==> src/rtl/pipe_cla_alu_if.sv <==
// pipe_cla_alu_if: operand/result handshake bundle for pipe_cla_alu
interface pipe_cla_alu_if #(parameter int N = 16);
  logic in_valid;
  logic in_ready;
  logic [1:0] op;
  logic signed [N-1:0] a;
  logic signed [N-1:0] b;
  logic out_valid;
  logic out_ready;
  logic signed [N-1:0] result;
  logic [4:0] flags;
  modport master (output in_valid, op, a, b, out_ready, input in_ready, out_valid, result, flags);
  modport slave (input in_valid, op, a, b, out_ready, output in_ready, out_valid, result, flags);
endinterface

==> src/rtl/pipe_cla_alu.sv <==
// pipe_cla_alu: pipelined carry-look-ahead ADD/SUB/ADC/SBC with global stall; parity flag only with PIPE_CLA_ALU_PARITY_EN
module pipe_cla_alu #(
  parameter int N = 16,
  parameter int STAGES = 2
) (
  input logic clk,
  input logic rst,
  pipe_cla_alu_if.slave bus
);
  localparam int W = N + 5;
  logic [N-1:0] x, g, p, gk, pk, c, s;
  logic cin, cout, cflag, stall, issue, par;
  logic [W-1:0] nxt;
  logic [STAGES-1:0] vld;
  logic [W-1:0] dat [STAGES];
  assign stall = vld[STAGES-1] && !bus.out_ready;
  assign issue = bus.in_valid && !stall;
  assign bus.in_ready = !stall;
  assign x = bus.op[0] ? ~bus.b : bus.b;
  assign cin = bus.op[1] ? cflag : bus.op[0];
  // Kogge-Stone prefix: gk[i] ends as the carry out of bit i
  always_comb begin
    g = bus.a & x;
    p = bus.a ^ x;
    gk = g;
    pk = p;
    gk[0] = g[0] | (p[0] & cin);
    for (int d = 1; d < N; d = d * 2)
      for (int i = N - 1; i >= d; i--) begin
        gk[i] = gk[i] | (pk[i] & gk[i-d]);
        pk[i] = pk[i] & pk[i-d];
      end
  end
  assign c = {gk[N-2:0], cin};
  assign s = p ^ c;
  assign cout = gk[N-1];
`ifdef PIPE_CLA_ALU_PARITY_EN
  assign par = ~^s;
`else
  assign par = 1'b0;
`endif
  assign nxt = {s, c[N-1] ^ cout, cout, s[N-1], s == '0, par};
  always_ff @(posedge clk) begin
    if (rst) begin
      vld <= '0;
      cflag <= 1'b0;
      for (int k = 0; k < STAGES; k++) dat[k] <= '0;
    end else if (!stall) begin
      for (int k = STAGES - 1; k >= 1; k--) begin
        vld[k] <= vld[k-1];
        dat[k] <= dat[k-1];
      end
      vld[0] <= issue;
      dat[0] <= issue ? nxt : '0;
      if (issue) cflag <= cout;
    end
  end
  assign bus.out_valid = vld[STAGES-1];
  assign {bus.result, bus.flags} = bus.out_valid ? dat[STAGES-1] : '0;
endmodule

==> src/flat_wrapper.sv <==
// flat-port wrapper written by rule: the top's interface ports become plain ports
module pipe_cla_alu_flat 
#(
  parameter int N = 16,
  parameter int STAGES = 2
)
  (clk, rst, bus_in_valid, bus_op, bus_a, bus_b, bus_out_ready, bus_in_ready, bus_out_valid, bus_result, bus_flags);
  pipe_cla_alu_if #(.N(N)) bus_i ();
  input logic clk;
  input logic rst;
  input wire logic [$bits(bus_i.in_valid)-1:0] bus_in_valid;
  input wire logic [$bits(bus_i.op)-1:0] bus_op;
  input wire logic [$bits(bus_i.a)-1:0] bus_a;
  input wire logic [$bits(bus_i.b)-1:0] bus_b;
  input wire logic [$bits(bus_i.out_ready)-1:0] bus_out_ready;
  output wire logic [$bits(bus_i.in_ready)-1:0] bus_in_ready;
  output wire logic [$bits(bus_i.out_valid)-1:0] bus_out_valid;
  output wire logic [$bits(bus_i.result)-1:0] bus_result;
  output wire logic [$bits(bus_i.flags)-1:0] bus_flags;
  assign bus_i.in_valid = bus_in_valid;
  assign bus_i.op = bus_op;
  assign bus_i.a = bus_a;
  assign bus_i.b = bus_b;
  assign bus_i.out_ready = bus_out_ready;
  assign bus_in_ready = bus_i.in_ready;
  assign bus_out_valid = bus_i.out_valid;
  assign bus_result = bus_i.result;
  assign bus_flags = bus_i.flags;
  pipe_cla_alu #(.N(N), .STAGES(STAGES)) u_core (.clk(clk), .rst(rst), .bus(bus_i));
endmodule
==> config.mk <==
export PLATFORM = ihp-sg13g2
export DESIGN_NAME = pipe_cla_alu_flat
export DESIGN_NICKNAME = d
export VERILOG_FILES = /design/src/rtl/pipe_cla_alu_if.sv /design/src/rtl/pipe_cla_alu.sv /design/src/flat_wrapper.sv
export SDC_FILE = /design/constraint.sdc
export NUM_CORES = 1
export LEC_CHECK = 0
export BUFFER_PORTS_ARGS = -buffer_cell sg13g2_buf_2
export CAP_MARGIN = 20
export CORE_MARGIN = 20
export CORE_UTILIZATION = 38
export DETAILED_ROUTE_END_ITERATION = 8
export SKIP_LAST_GASP = 1
export SYNTH_ARGS = -nofsm -noshare
export SYNTH_HDL_FRONTEND = slang
export SYNTH_SLANG_ARGS = --single-unit
==> constraint.sdc <==
create_clock -name clk -period 2.28 [get_ports clk]
set_input_delay 0.228 -clock clk [delete_from_list [all_inputs] [get_ports clk]]
set_output_delay 0.228 -clock clk [all_outputs]
set_load 0.05 [all_outputs]
**After elaboration in Yosys (flattened, before gate mapping)**

Memory sizes are Yosys's and may differ from the RTL's.
Cells that the tools add are included.

- Bitwise operators: 142
- Reduce and logical (&&, ||, !) cells: 6
- Multiplexer cells: 11

Operator list:

| operator | count |
|---|---|
| bitwise AND 1 bit | 84 |
| two-way mux 21 bit | 4 |
| bitwise OR 1 bit | 52 |
| bitwise XOR 16 bit | 2 |
| bitwise AND 16 bit | 1 |
| zero test 16 bit | 1 |
| two-way mux 16 bit | 1 |
| NOT 16 bit | 1 |
| two-way mux 1 bit | 6 |
| logical AND 1 bit | 2 |
| zero test 1 bit | 2 |
| AND reduction 2 bit | 1 |
| NOT 1 bit | 1 |
| bitwise XOR 1 bit | 1 |

- Memories kept: 1
- RAM bits: 42
- Input port bits: 38
- Logic and storage cells: 162
- Output and inout port bits: 23
- Flip-flop bits (word level): 3

Memories:

| memory | depth | width | rd ports | clocked after memory_dff | wr ports | RTL line | source |
|---|---|---|---|---|---|---|---|
| u_core.dat | 2 | 21 | 2 | 0 | 2 | pipe_cla_alu.sv:15 | `logic [W-1:0] dat [STAGES];` |

**Logic depth before layout (Yosys ltp)**

Gate-level depths: netlist (run 1).

- Depth in word-level cells: 16
- Depth in mapped cells: 15
- Gate-level depth less buffers: 12

**Worst setup path after synthesis (run 1)**

Ideal clock, no wire load.

- Path kind: input to register
- Start: input bus_op[0]
- End: memory u_core.dat[0][1] in the netlist's numbering
- Stages on the path: 15
- Path slack: -0.062 ns
- Data arrival time: 2.225 ns
- Required time: 2.163 ns
- Setup time: 0.117 ns
- Path buffers: 3
- Path through: buf_8 xnor2_1 nand2b_1 o21ai_1 or3_1 buf_4 a221oi_1 a21o_1 buf_2 a22oi_1 nor4_2 mux2_1 nand4_1 nor4_1 a21o_1

RTL lines:

| what | RTL line | source |
|---|---|---|
| from (decl) | flat_wrapper.sv:12 | `input wire logic [$bits(bus_i.op)-1:0] bus_op;` |
| to (decl) | pipe_cla_alu.sv:15 |  |

==> metrics.txt, run 1 <==
Layout Nets=653; top-area cell type share of the netlist area=a little over 30%; vias=around 3400; Worst-Skew Late Latency=between 0.2 and 0.25 ns; crit path DAT=between 2 and 2.5 ns; residual DRC count=0; Setup-failing EPs final=0; drt first-iter violations=around 140; vias in the first global route=between 3000 and 4000; share of cells above drive strength 1=a little under an eighth; Post-CTS Hold Fix Bufs=0; Worst-Margin Slew=around 0.28 ns; YS warnings=1; htree depth=3; Die Area=between 0.02 and 0.03 mm^2; Final Hold Vio Count=0; Port Buffers=approximately 60; Synth cell types=33; largest net degree at the start of global routing=9; Syn Inst Count=just over 500; Tcrit/Tclk final=roughly 90%; DP Worst Slack=-0.03560 ns; num ports=between 60 and 70; gr usage total=5.741%; Worst VDD drop=approximately 2900 uV; final period demand of the worst path=around 2.1 ns; worst hold-check path type=in -> reg; fin area=approximately 0.0074 mm^2; wire per inst=about 20 um; post-route insts no fill=just over 600; core area=between 0.015 and 0.02 mm^2; worst hold slack=around 0.16 ns; synthesis-to-finish area growth=14.78%; worst setup margin=0.2062 ns; sequential element share of the synthesized area=31.12%; CTS sink count=between 40 and 50; pins over their fanout limit=0; crit path launch type=flip-flop; fmax=0.4822 GHz; CP Capture Type=flip-flop; DIE WIDTH=approximately 170 um; Setup Skew=between 0.003 and 0.004 ns; Synth area leaders=dfrbpq_1, nand2_1, xnor2_1, a21oi_1, o21ai_1; ant diodes=0; Cell Area, Placed=between 0.007 and 0.008 mm^2; initial antenna violation count=0; critical path data required time=roughly 2.4 ns; Synth area leader=dfrbpq_1; Critical Path Fanout Max=5; die outline height=about 170 um; Post-Route WL=12180 um; Seq cells post-synth=between 40 and 50; RSZ-0062 raised after global routing=false; Initial Util=39.79%; row count=33; Pwr Density=between 200 and 250 mW/mm^2; Slew HR=roughly nine tenths; crit path kind=reg -> reg; leakage power=~570 nW; status=complete, no violations; DP HPWL=10080 um; area of the mapped netlist=~0.0065 mm^2; CTS tree=done; placed insts=approximately 600; first-pass GRT wire length=19990 um; total CTS buffers=9; GPL Wtd Cong=a little under 0.5; max-slew violation count=0; average cell area after synthesis=12.73 um^2; global route overflow=0; post-layout util=between 40% and 50%; Antenna Nets Post-Route=0; first-pass detailed-route iteration total=4; Maximum Capacitance Violations=0; ys flop type=dfrbpq_1; via/cell ratio=5.550; Root Buffer=buf_4; Max Buffers Root-to-Sink=2; clock slew at reported path FFs=0.04 ns; Well Taps=0; Fillers=~1100
[path summary, 6_finish.rpt]
check | startpoint | endpoint | slack [ns] | cells after the start
min reg2reg | u_core.dat[0][6] | u_core.dat[0][6] | 0.29 | 2
max | u_core.cflag | u_core.dat[0][1] | 0.21 | 12
max reg2reg | u_core.cflag | u_core.dat[0][1] | 0.21 | 12
min | rst | u_core.cflag | 0.16 | 2
[critical path, cell delays in order (launching register included)]
cell and delay [ns]:
dfrbpq_1 0.19, buf_1 0.11, o21ai_1 0.07, a22oi_1 0.11, or3_1 0.18, a221oi_1 0.23
a21o_2 0.20, a22oi_1 0.11, nor4_2 0.22, or4_1 0.15, nand4_1 0.14, nor4_1 0.13
a21o_1 0.13
[layout by cell type (no fill, tap or decap), drive strengths merged, types with 10 or more instances in the layout]
cell	synthesis	final
a22oi	16	16
a21oi	47	47
inv	25	32
nor2	14	14
nand2	93	93
xor2	10	10
nand3	15	15
nand2b	14	14
and2	34	34
xnor2	38	38
o21ai	42	42
a21o	12	12
dfrbpq	41	41
nor3	14	14
buf	44	110
tiehi	1	41
[per-stage QoR]
stage	setup TNS (ns)	total power, W
final	0	0.001792
after global routing	0	0.001890
after CTS	0	0.001805
after detailed placement	-0.03560	0.001488
after global placement	-0.03600	0.001479
after floorplan	-0.003653	0.001381
[where the power goes]
group          internal, W  switching, W  total, W
sequential         0.00104     0.0000167   0.00106
clock             0.000154      0.000161  0.000315
combinational     0.000176      0.000246  0.000422
total              0.00137      0.000424   0.00179
[state kept, by name, indices dropped and copies added, names as in the netlist]
name / count
u_core.dat: 38
u_core.cflag: 1
u_core.vld: 2
[area by class of cell]
cell class	count	area [um^2]	share of cell area, %
multi-input combinational	395	3950	53.31
sequential	41	2009	27.11
timing repair buffer	101	841.9	11.36
tie	42	304.8	4.114
inverter	25	136.1	1.836
clock buffer	9	130.6	1.763
clock inverter	7	38.10	0.5142
[per-layer routing]
layer	GRT usage, %	vias up	wire length (um)	share of wire, %
Metal4	0	4	99	0.81
Metal3	9.633	39	5733	47
Metal2	13.79	1485	6327	52
Metal1	-	1913	-	-
Metal5	0	-	17	0.14
[synth_stat cells, types with 4 or more instances]
cell      count
nand3_1      15
nand2_1      93
o21ai_1      42
nor4_1        7
nand2b_1     14
a21o_1       12
a22oi_1      16
a21oi_1      47
or2_1         4
dfrbpq_1     41
xor2_1       10
xnor2_1      38
inv_1        25
mux2_1        4
buf_1        38
nor2b_1       9
and2_1       34
nor3_1       14
a221oi_1      7
nor2_1       14
[timing repair]
item | CTS | global route
gates resized for setup | 0 | 2
setup buffers | 0 | 0
endpoints found under the setup margin | 0 | 1
endpoints found under the hold margin | 0 | 0
[kinds of logic after synthesis]
| kind of cell | share of synthesized area (%) |
|---|---|
| and+or+nand+nor | 28.67 |
| AOI/OAI and AO/OA | 19.13 |
| buffers and inverters | 7.758 |
| xor gates and xnor gates | 10.79 |
| DFF | 31.12 |
| muxes | 2.305 |
| other | 0.2249 |
(Power assumes the default switching activity.)
==> inputs of run 2 (changes only) <==
- REMOVE_ABC_BUFFERS: unset -> 1
==> run 2 against run 1 <==
Via count increased by 3.3%; clock power about the same; register-to-register slack about the same; critical path depth increased by 2; sequential power about the same; flip-flop and latch count unchanged; sequential share of layout area decreased by 0.72 points; worst setup slack got worse by 0.062 ns; first-iteration DRC count decreased by 14%.
==> metrics.txt, run 2 (synthesis gave the netlist of run 1 again) <==
Worst-Margin Slew=0.2759 ns (-0.001542 ns); CTS tree=done; hold path start=rst; WL Metal4=247 um (+150%); accumulated negative setup slack=0 ns (unchanged); Max Buffers Root-to-Sink=2 (unchanged); max-slew violation count=0 (unchanged); max reg flops=38 (unchanged); final period demand of the worst path=2.135 ns (+0.06164 ns); Critical Path Fanout Max=7 (+2); placed insts=630 (+4.3%); most frequent cells in the layout=nand2_1, buf_1, buf_2, a21oi_1, o21ai_1; via/cell ratio=5.483 (-1.2%); residual DRC count=0 (unchanged); Reg2Reg Setup Slack=0.21 ns (about the same); core area=0.01623 mm^2 (unchanged); die outline height=170.3 um (unchanged); drt first-iter violations=117 (-14%); Setup-failing EPs final=0 (unchanged); Antenna Nets Post-Route=0 (unchanged); GPL Wtd Cong=0.4915 (-0.79%); Die Area=0.02902 mm^2 (unchanged); commonest non-fill, non-tap cell in the layout=nand2_1; pins over their fanout limit=0 (unchanged); first-pass GRT wire length=21150 um (+5.8%); Layout Nets=681 (+4.3%); first-pass detailed-route iteration total=4 (unchanged); top flop regs=u_core.dat (38), u_core.vld (2), u_core.cflag (1); Biggest register=u_core.dat; Worst-Skew Late Latency=0.23 ns (about the same); ant diodes=0 (unchanged); fmax=0.4683 GHz (-2.9%); leakage power=558.9 nW (-1.6%); num ports=61 (unchanged); CP Capture Type=flip-flop; share of cells above drive strength 1=11.73% (-0.046 points); DIE WIDTH=170.3 um (unchanged); crit path max-delay cell type=or4_1; R2R Path Start=u_core.cflag; CTS sink count=41 (unchanged); row count=33 (unchanged); DP Worst Slack=-0.1258 ns (-0.09024 ns); worst setup margin=0.1445 ns (-0.06164 ns); vias=3553 (+3.3%); Worst VDD drop=8845 uV (+210%); global route overflow=0 (unchanged); clock slew at reported path FFs=0.04 ns (about the same); post-route insts no fill=648 (+4.5%); wire per inst=19.85 um (+1.0%); Post-CTS Hold Fix Bufs=0 (unchanged); Post-Route WL=12860 um (+5.6%); synthesis-to-finish area growth=18.04%; crit path DAT=2.24 ns (+0.05 ns); delay-heaviest family, CP=simple AND/OR/NAND/NOR gates; Root Buffer=buf_4; Final Hold Vio Count=0 (unchanged); Initial Util=39.79% (unchanged); critical path data required time=2.39 ns (about the same); CP max stage delay=0.26 ns (+0.03 ns); Pwr Density=238.1 mW/mm^2 (-1.6%); Port Buffers=59 (unchanged); Tcrit/Tclk final=93.66% (+2.7 points); wl on Metal2=6799 um (+7.5%); RSZ-0062 raised after global routing=true; crit path launch type=input pin; crit path kind=in -> reg; Bufs and invs on worst path=3 (+2); Maximum Capacitance Violations=0 (unchanged); DP HPWL=10660 um (+5.8%); worst hold slack=0.1727 ns (+0.01731 ns); htree depth=3 (unchanged); Slew HR=89.00% (about the same); Well Taps=0 (unchanged); routed wl Metal3=5813 um (+1.4%); initial antenna violation count=0 (unchanged); status=complete, no violations; vias in the first global route=3692 (+4.8%); worst hold-check path type=in -> reg; Fillers=1040 (-1.9%); total CTS buffers=9 (unchanged); Setup Skew=0.003991 ns (+0.0004009 ns); worst setup path start=bus_op[0]; worst path cell trace=buf_2 > inv_1 > buf_2 > a21oi_1 > a221oi_1 > or4_1 > nor3_1 > or3_1 > a22oi_1 > nor4_2 > or4_1 > nand4_1 > nor4_2 > a21o_1; gr usage total=6.154% (+0.41 points); largest net degree at the start of global routing=9 (unchanged)
[run 2: cell types whose count changed in the layout (fill, tap and decap cells not counted), sizes merged]
cell,previous run,this run
buf,110,138
[run 2: cell type report]
| cell class | count | area [um^2] | share of cell area, % |
|---|---|---|---|
| repair buffers | 129 | 1049 | 13.76 |
| clock buffers | 9 | 130.6 | 1.714 |
| multi-input cells | 395 | 3952 | 51.86 |
| clock inverters | 7 | 38.10 | 0.5000 |
| flip-flops and latches | 41 | 2010 | 26.38 |
| inverters | 25 | 136.1 | 1.786 |
| tie cells | 42 | 304.8 | 4.000 |
[run 2: power breakdown]
part           internal [W]  total, W  switching, W
Combinational      0.000189  0.000442      0.000253
Sequential          0.00104   0.00106     0.0000172
Clock              0.000154  0.000316      0.000162
[run 2: metrics by stage]
step                instance area [um^2]  util (%)  total power (W)
floorplan                           6381         -         0.001342
global placement                    7414     45.69         0.001491
detailed placement                  7414     45.69         0.001504
CTS                                 7582     46.73         0.001817
global route                        7620     46.96         0.001905
finish                              7620     46.96         0.001815
[run 2: worst paths after layout]
path | cells past startpoint | end
setup reg to reg | 13 | u_core.dat[0][1]
setup / recovery | 14 | u_core.dat[0][1]
hold / removal | 2 | u_core.vld[1]
hold reg to reg | 2 | u_core.dat[0][18]
[run 2: metal layers]
layer,share of wire (%),track usage (%)
Metal4,1.9,0
Metal2,53,15.60
Metal3,45,9.706
Metal5,0,0
[run 2: what timing repair did]
action                                  in CTS  in global routing
hold endpoints to repair                     0                  0
resized for setup                            0                  5
setup buffers                                0                  3
endpoints found under the setup margin       0                  4
==> inputs of run 3 (changes only) <==
- CORE_UTILIZATION: 38 -> 53
- PLACE_DENSITY: unset -> 0.78
==> run 3 against run 2 <==
Clock skew shrank 0.0017 ns; largest power group unchanged; maximum frequency down 1.5%; combinational power down 3%; flip-flop and latch count unchanged; largest cell class unchanged; critical path depth is 2 lower; sequential power about the same; sequential share of layout area increased by 0.55 points; register-to-register slack worse by 0.099 ns; power down 0.93%; cell count fell by 3.2%; final area is 2.1% lower; clock power about the same.
==> metrics.txt, run 3 (synthesis gave the netlist of run 1 again) <==
WL Metal4=381 um (+54%); first-pass detailed-route iteration total=5 (+1); ant diodes=0 (unchanged); placed insts=610 (-3.2%); Post-CTS Hold Fix Bufs=0 (unchanged); vias=3635 (+2.3%); commonest non-fill, non-tap cell in the layout=nand2_1; clock slew at reported path FFs=0.04 ns (about the same); leakage power=285.8 nW (-49%); synthesis-to-finish area growth=15.51%; DIE WIDTH=150.4 um (-12%); Pwr Total=0.001798 W (-0.93%); Well Taps=0 (unchanged); final period demand of the worst path=2.169 ns (+0.03347 ns); Die Area=0.02261 mm^2 (-22%); critical path data required time=2.39 ns (about the same); pins over their fanout limit=0 (unchanged); total CTS buffers=9 (unchanged); routed wl Metal3=5362 um (-7.8%); Max Buffers Root-to-Sink=2 (unchanged); initial antenna violation count=0 (unchanged); crit path launch type=flip-flop; max reg flops=38 (unchanged); gr usage total=7.566% (+1.4 points); die outline height=150.4 um (-12%); htree depth=3 (unchanged); residual DRC count=0 (unchanged); Layout Nets=660 (-3.1%); most frequent cells in the layout=nand2_1, buf_2, a21oi_1, buf_1, o21ai_1; row count=28 (-15%); Worst VDD drop=2354 uV (-73%); worst hold-check path type=in -> reg; Setup Skew=0.002257 ns (-0.001734 ns); CTS tree=done; crit path DAT=2.28 ns (+0.04 ns); Worst-Skew Late Latency=0.23 ns (about the same); Maximum Capacitance Violations=0 (unchanged); core area=0.01163 mm^2 (-28%); hold path start=bus_a[15]; RSZ-0062 raised after global routing=false; Pwr Density=241.1 mW/mm^2 (+1.2%); Slew HR=88.39% (-0.60 points); R2R Path Start=u_core.cflag; GPL Wtd Cong=0.5144 (+4.7%); global route overflow=0 (unchanged); accumulated negative setup slack=0 ns (unchanged); worst setup path start=u_core.cflag; DP HPWL=10160 um (-4.7%); CP Capture Type=flip-flop; Antenna Nets Post-Route=0 (unchanged); Critical Path Fanout Max=5 (-2); Root Buffer=buf_4; Fillers=662 (-36%); Final Hold Vio Count=0 (unchanged); Setup-failing EPs final=0 (unchanged); Initial Util=55.49% (+16 points); Worst-Margin Slew=0.2911 ns (+0.01516 ns); Tcrit/Tclk final=95.13% (+1.5 points); share of cells above drive strength 1=11.64% (-0.086 points); num ports=61 (unchanged); post-layout util=64.10% (+17 points); CTS sink count=41 (unchanged); status=complete, no violations; largest net degree at the start of global routing=9 (unchanged); top flop regs=u_core.dat (38), u_core.vld (2), u_core.cflag (1); drt first-iter violations=244 (+110%); vias in the first global route=3650 (-1.1%); via/cell ratio=5.797 (+5.7%); Port Buffers=59 (unchanged); post-route insts no fill=627 (-3.2%); Post-Route WL=12170 um (-5.4%); fmax=0.4611 GHz (-1.5%); crit path kind=reg -> reg; first-pass GRT wire length=20170 um (-4.6%); wl on Metal2=6427 um (-5.5%); max-slew violation count=0 (unchanged); Biggest register=u_core.dat; wire per inst=19.41 um (-2.2%)
## run 3: cell count changes in the layout (fill, tap and decap cells not counted), sizes merged
cell  change
buf      -21
## run 3: layout make-up
| cell class | instances | area, um^2 | area share (%) |
|---|---|---|---|
| multi-input cells | 395 | 3943 | 52.87 |
| flip-flops and latches | 41 | 2009 | 26.93 |
| repair buffers | 108 | 896.3 | 12.02 |
| tie cells | 42 | 304.8 | 4.088 |
| inverters | 25 | 136.1 | 1.825 |
| clock buffers | 9 | 130.6 | 1.752 |
| clock inverters | 7 | 38.10 | 0.5109 |
## run 3: stage by stage
stage	setup WS (ns)	hold slack, ns	cell area [um^2]
global placement	0.06547	0.2751	7270
global route	0.009553	0.2719	7457
detailed placement	-0.04255	0.2768	7270
floorplan	-0.1458	0.2625	6381
CTS	0.1584	0.2586	7439
finish	0.1111	0.2702	7457
## run 3: per-layer routing
metal,share of wire [%],vias up,global-route usage [%]
Metal5,0,-,0
Metal1,-,1921,-
Metal2,53,1623,19.25
Metal4,3.1,0,0
Metal3,44,91,11.86
## run 3: path summary, 6_finish.rpt
| path | end | slack, ns | depth (start not counted) |
|---|---|---|---|
| worst max-delay path | u_core.dat[0][1] | 0.11 | 12 |
| worst min-delay path | u_core.dat[0][4] | 0.27 | 3 |
| worst max register to register | u_core.dat[0][1] | 0.11 | 12 |
| worst min register to register | u_core.dat[0][9] | 0.28 | 2 |
## run 3: timing repair
| item | 4_1_cts | 5_1_grt |
|---|---|---|
| resized for setup | 0 | 1 |
| setup buffers | 0 | 1 |
| setup endpoints to repair | 0 | 1 |
## run 3: critical path: stages (launching register included)
cell and delay (ns):
dfrbpq_1 0.22, a21o_1 0.13, nand3_1 0.06, a22oi_1 0.09
or3_1 0.18, a221oi_1 0.23, a21o_1 0.22, a22oi_1 0.13
nor4_2 0.22, mux2_1 0.15, nand4_1 0.14, nor4_1 0.16
a21o_1 0.14
## run 3: report_power, final
group | internal [W] | switching [W] | total [W]
Sequential | 0.00104 | 0.0000172 | 0.00106
Clock | 0.000154 | 0.000160 | 0.000314
Combinational | 0.000180 | 0.000248 | 0.000428
Total | 0.00137 | 0.000425 | 0.00180
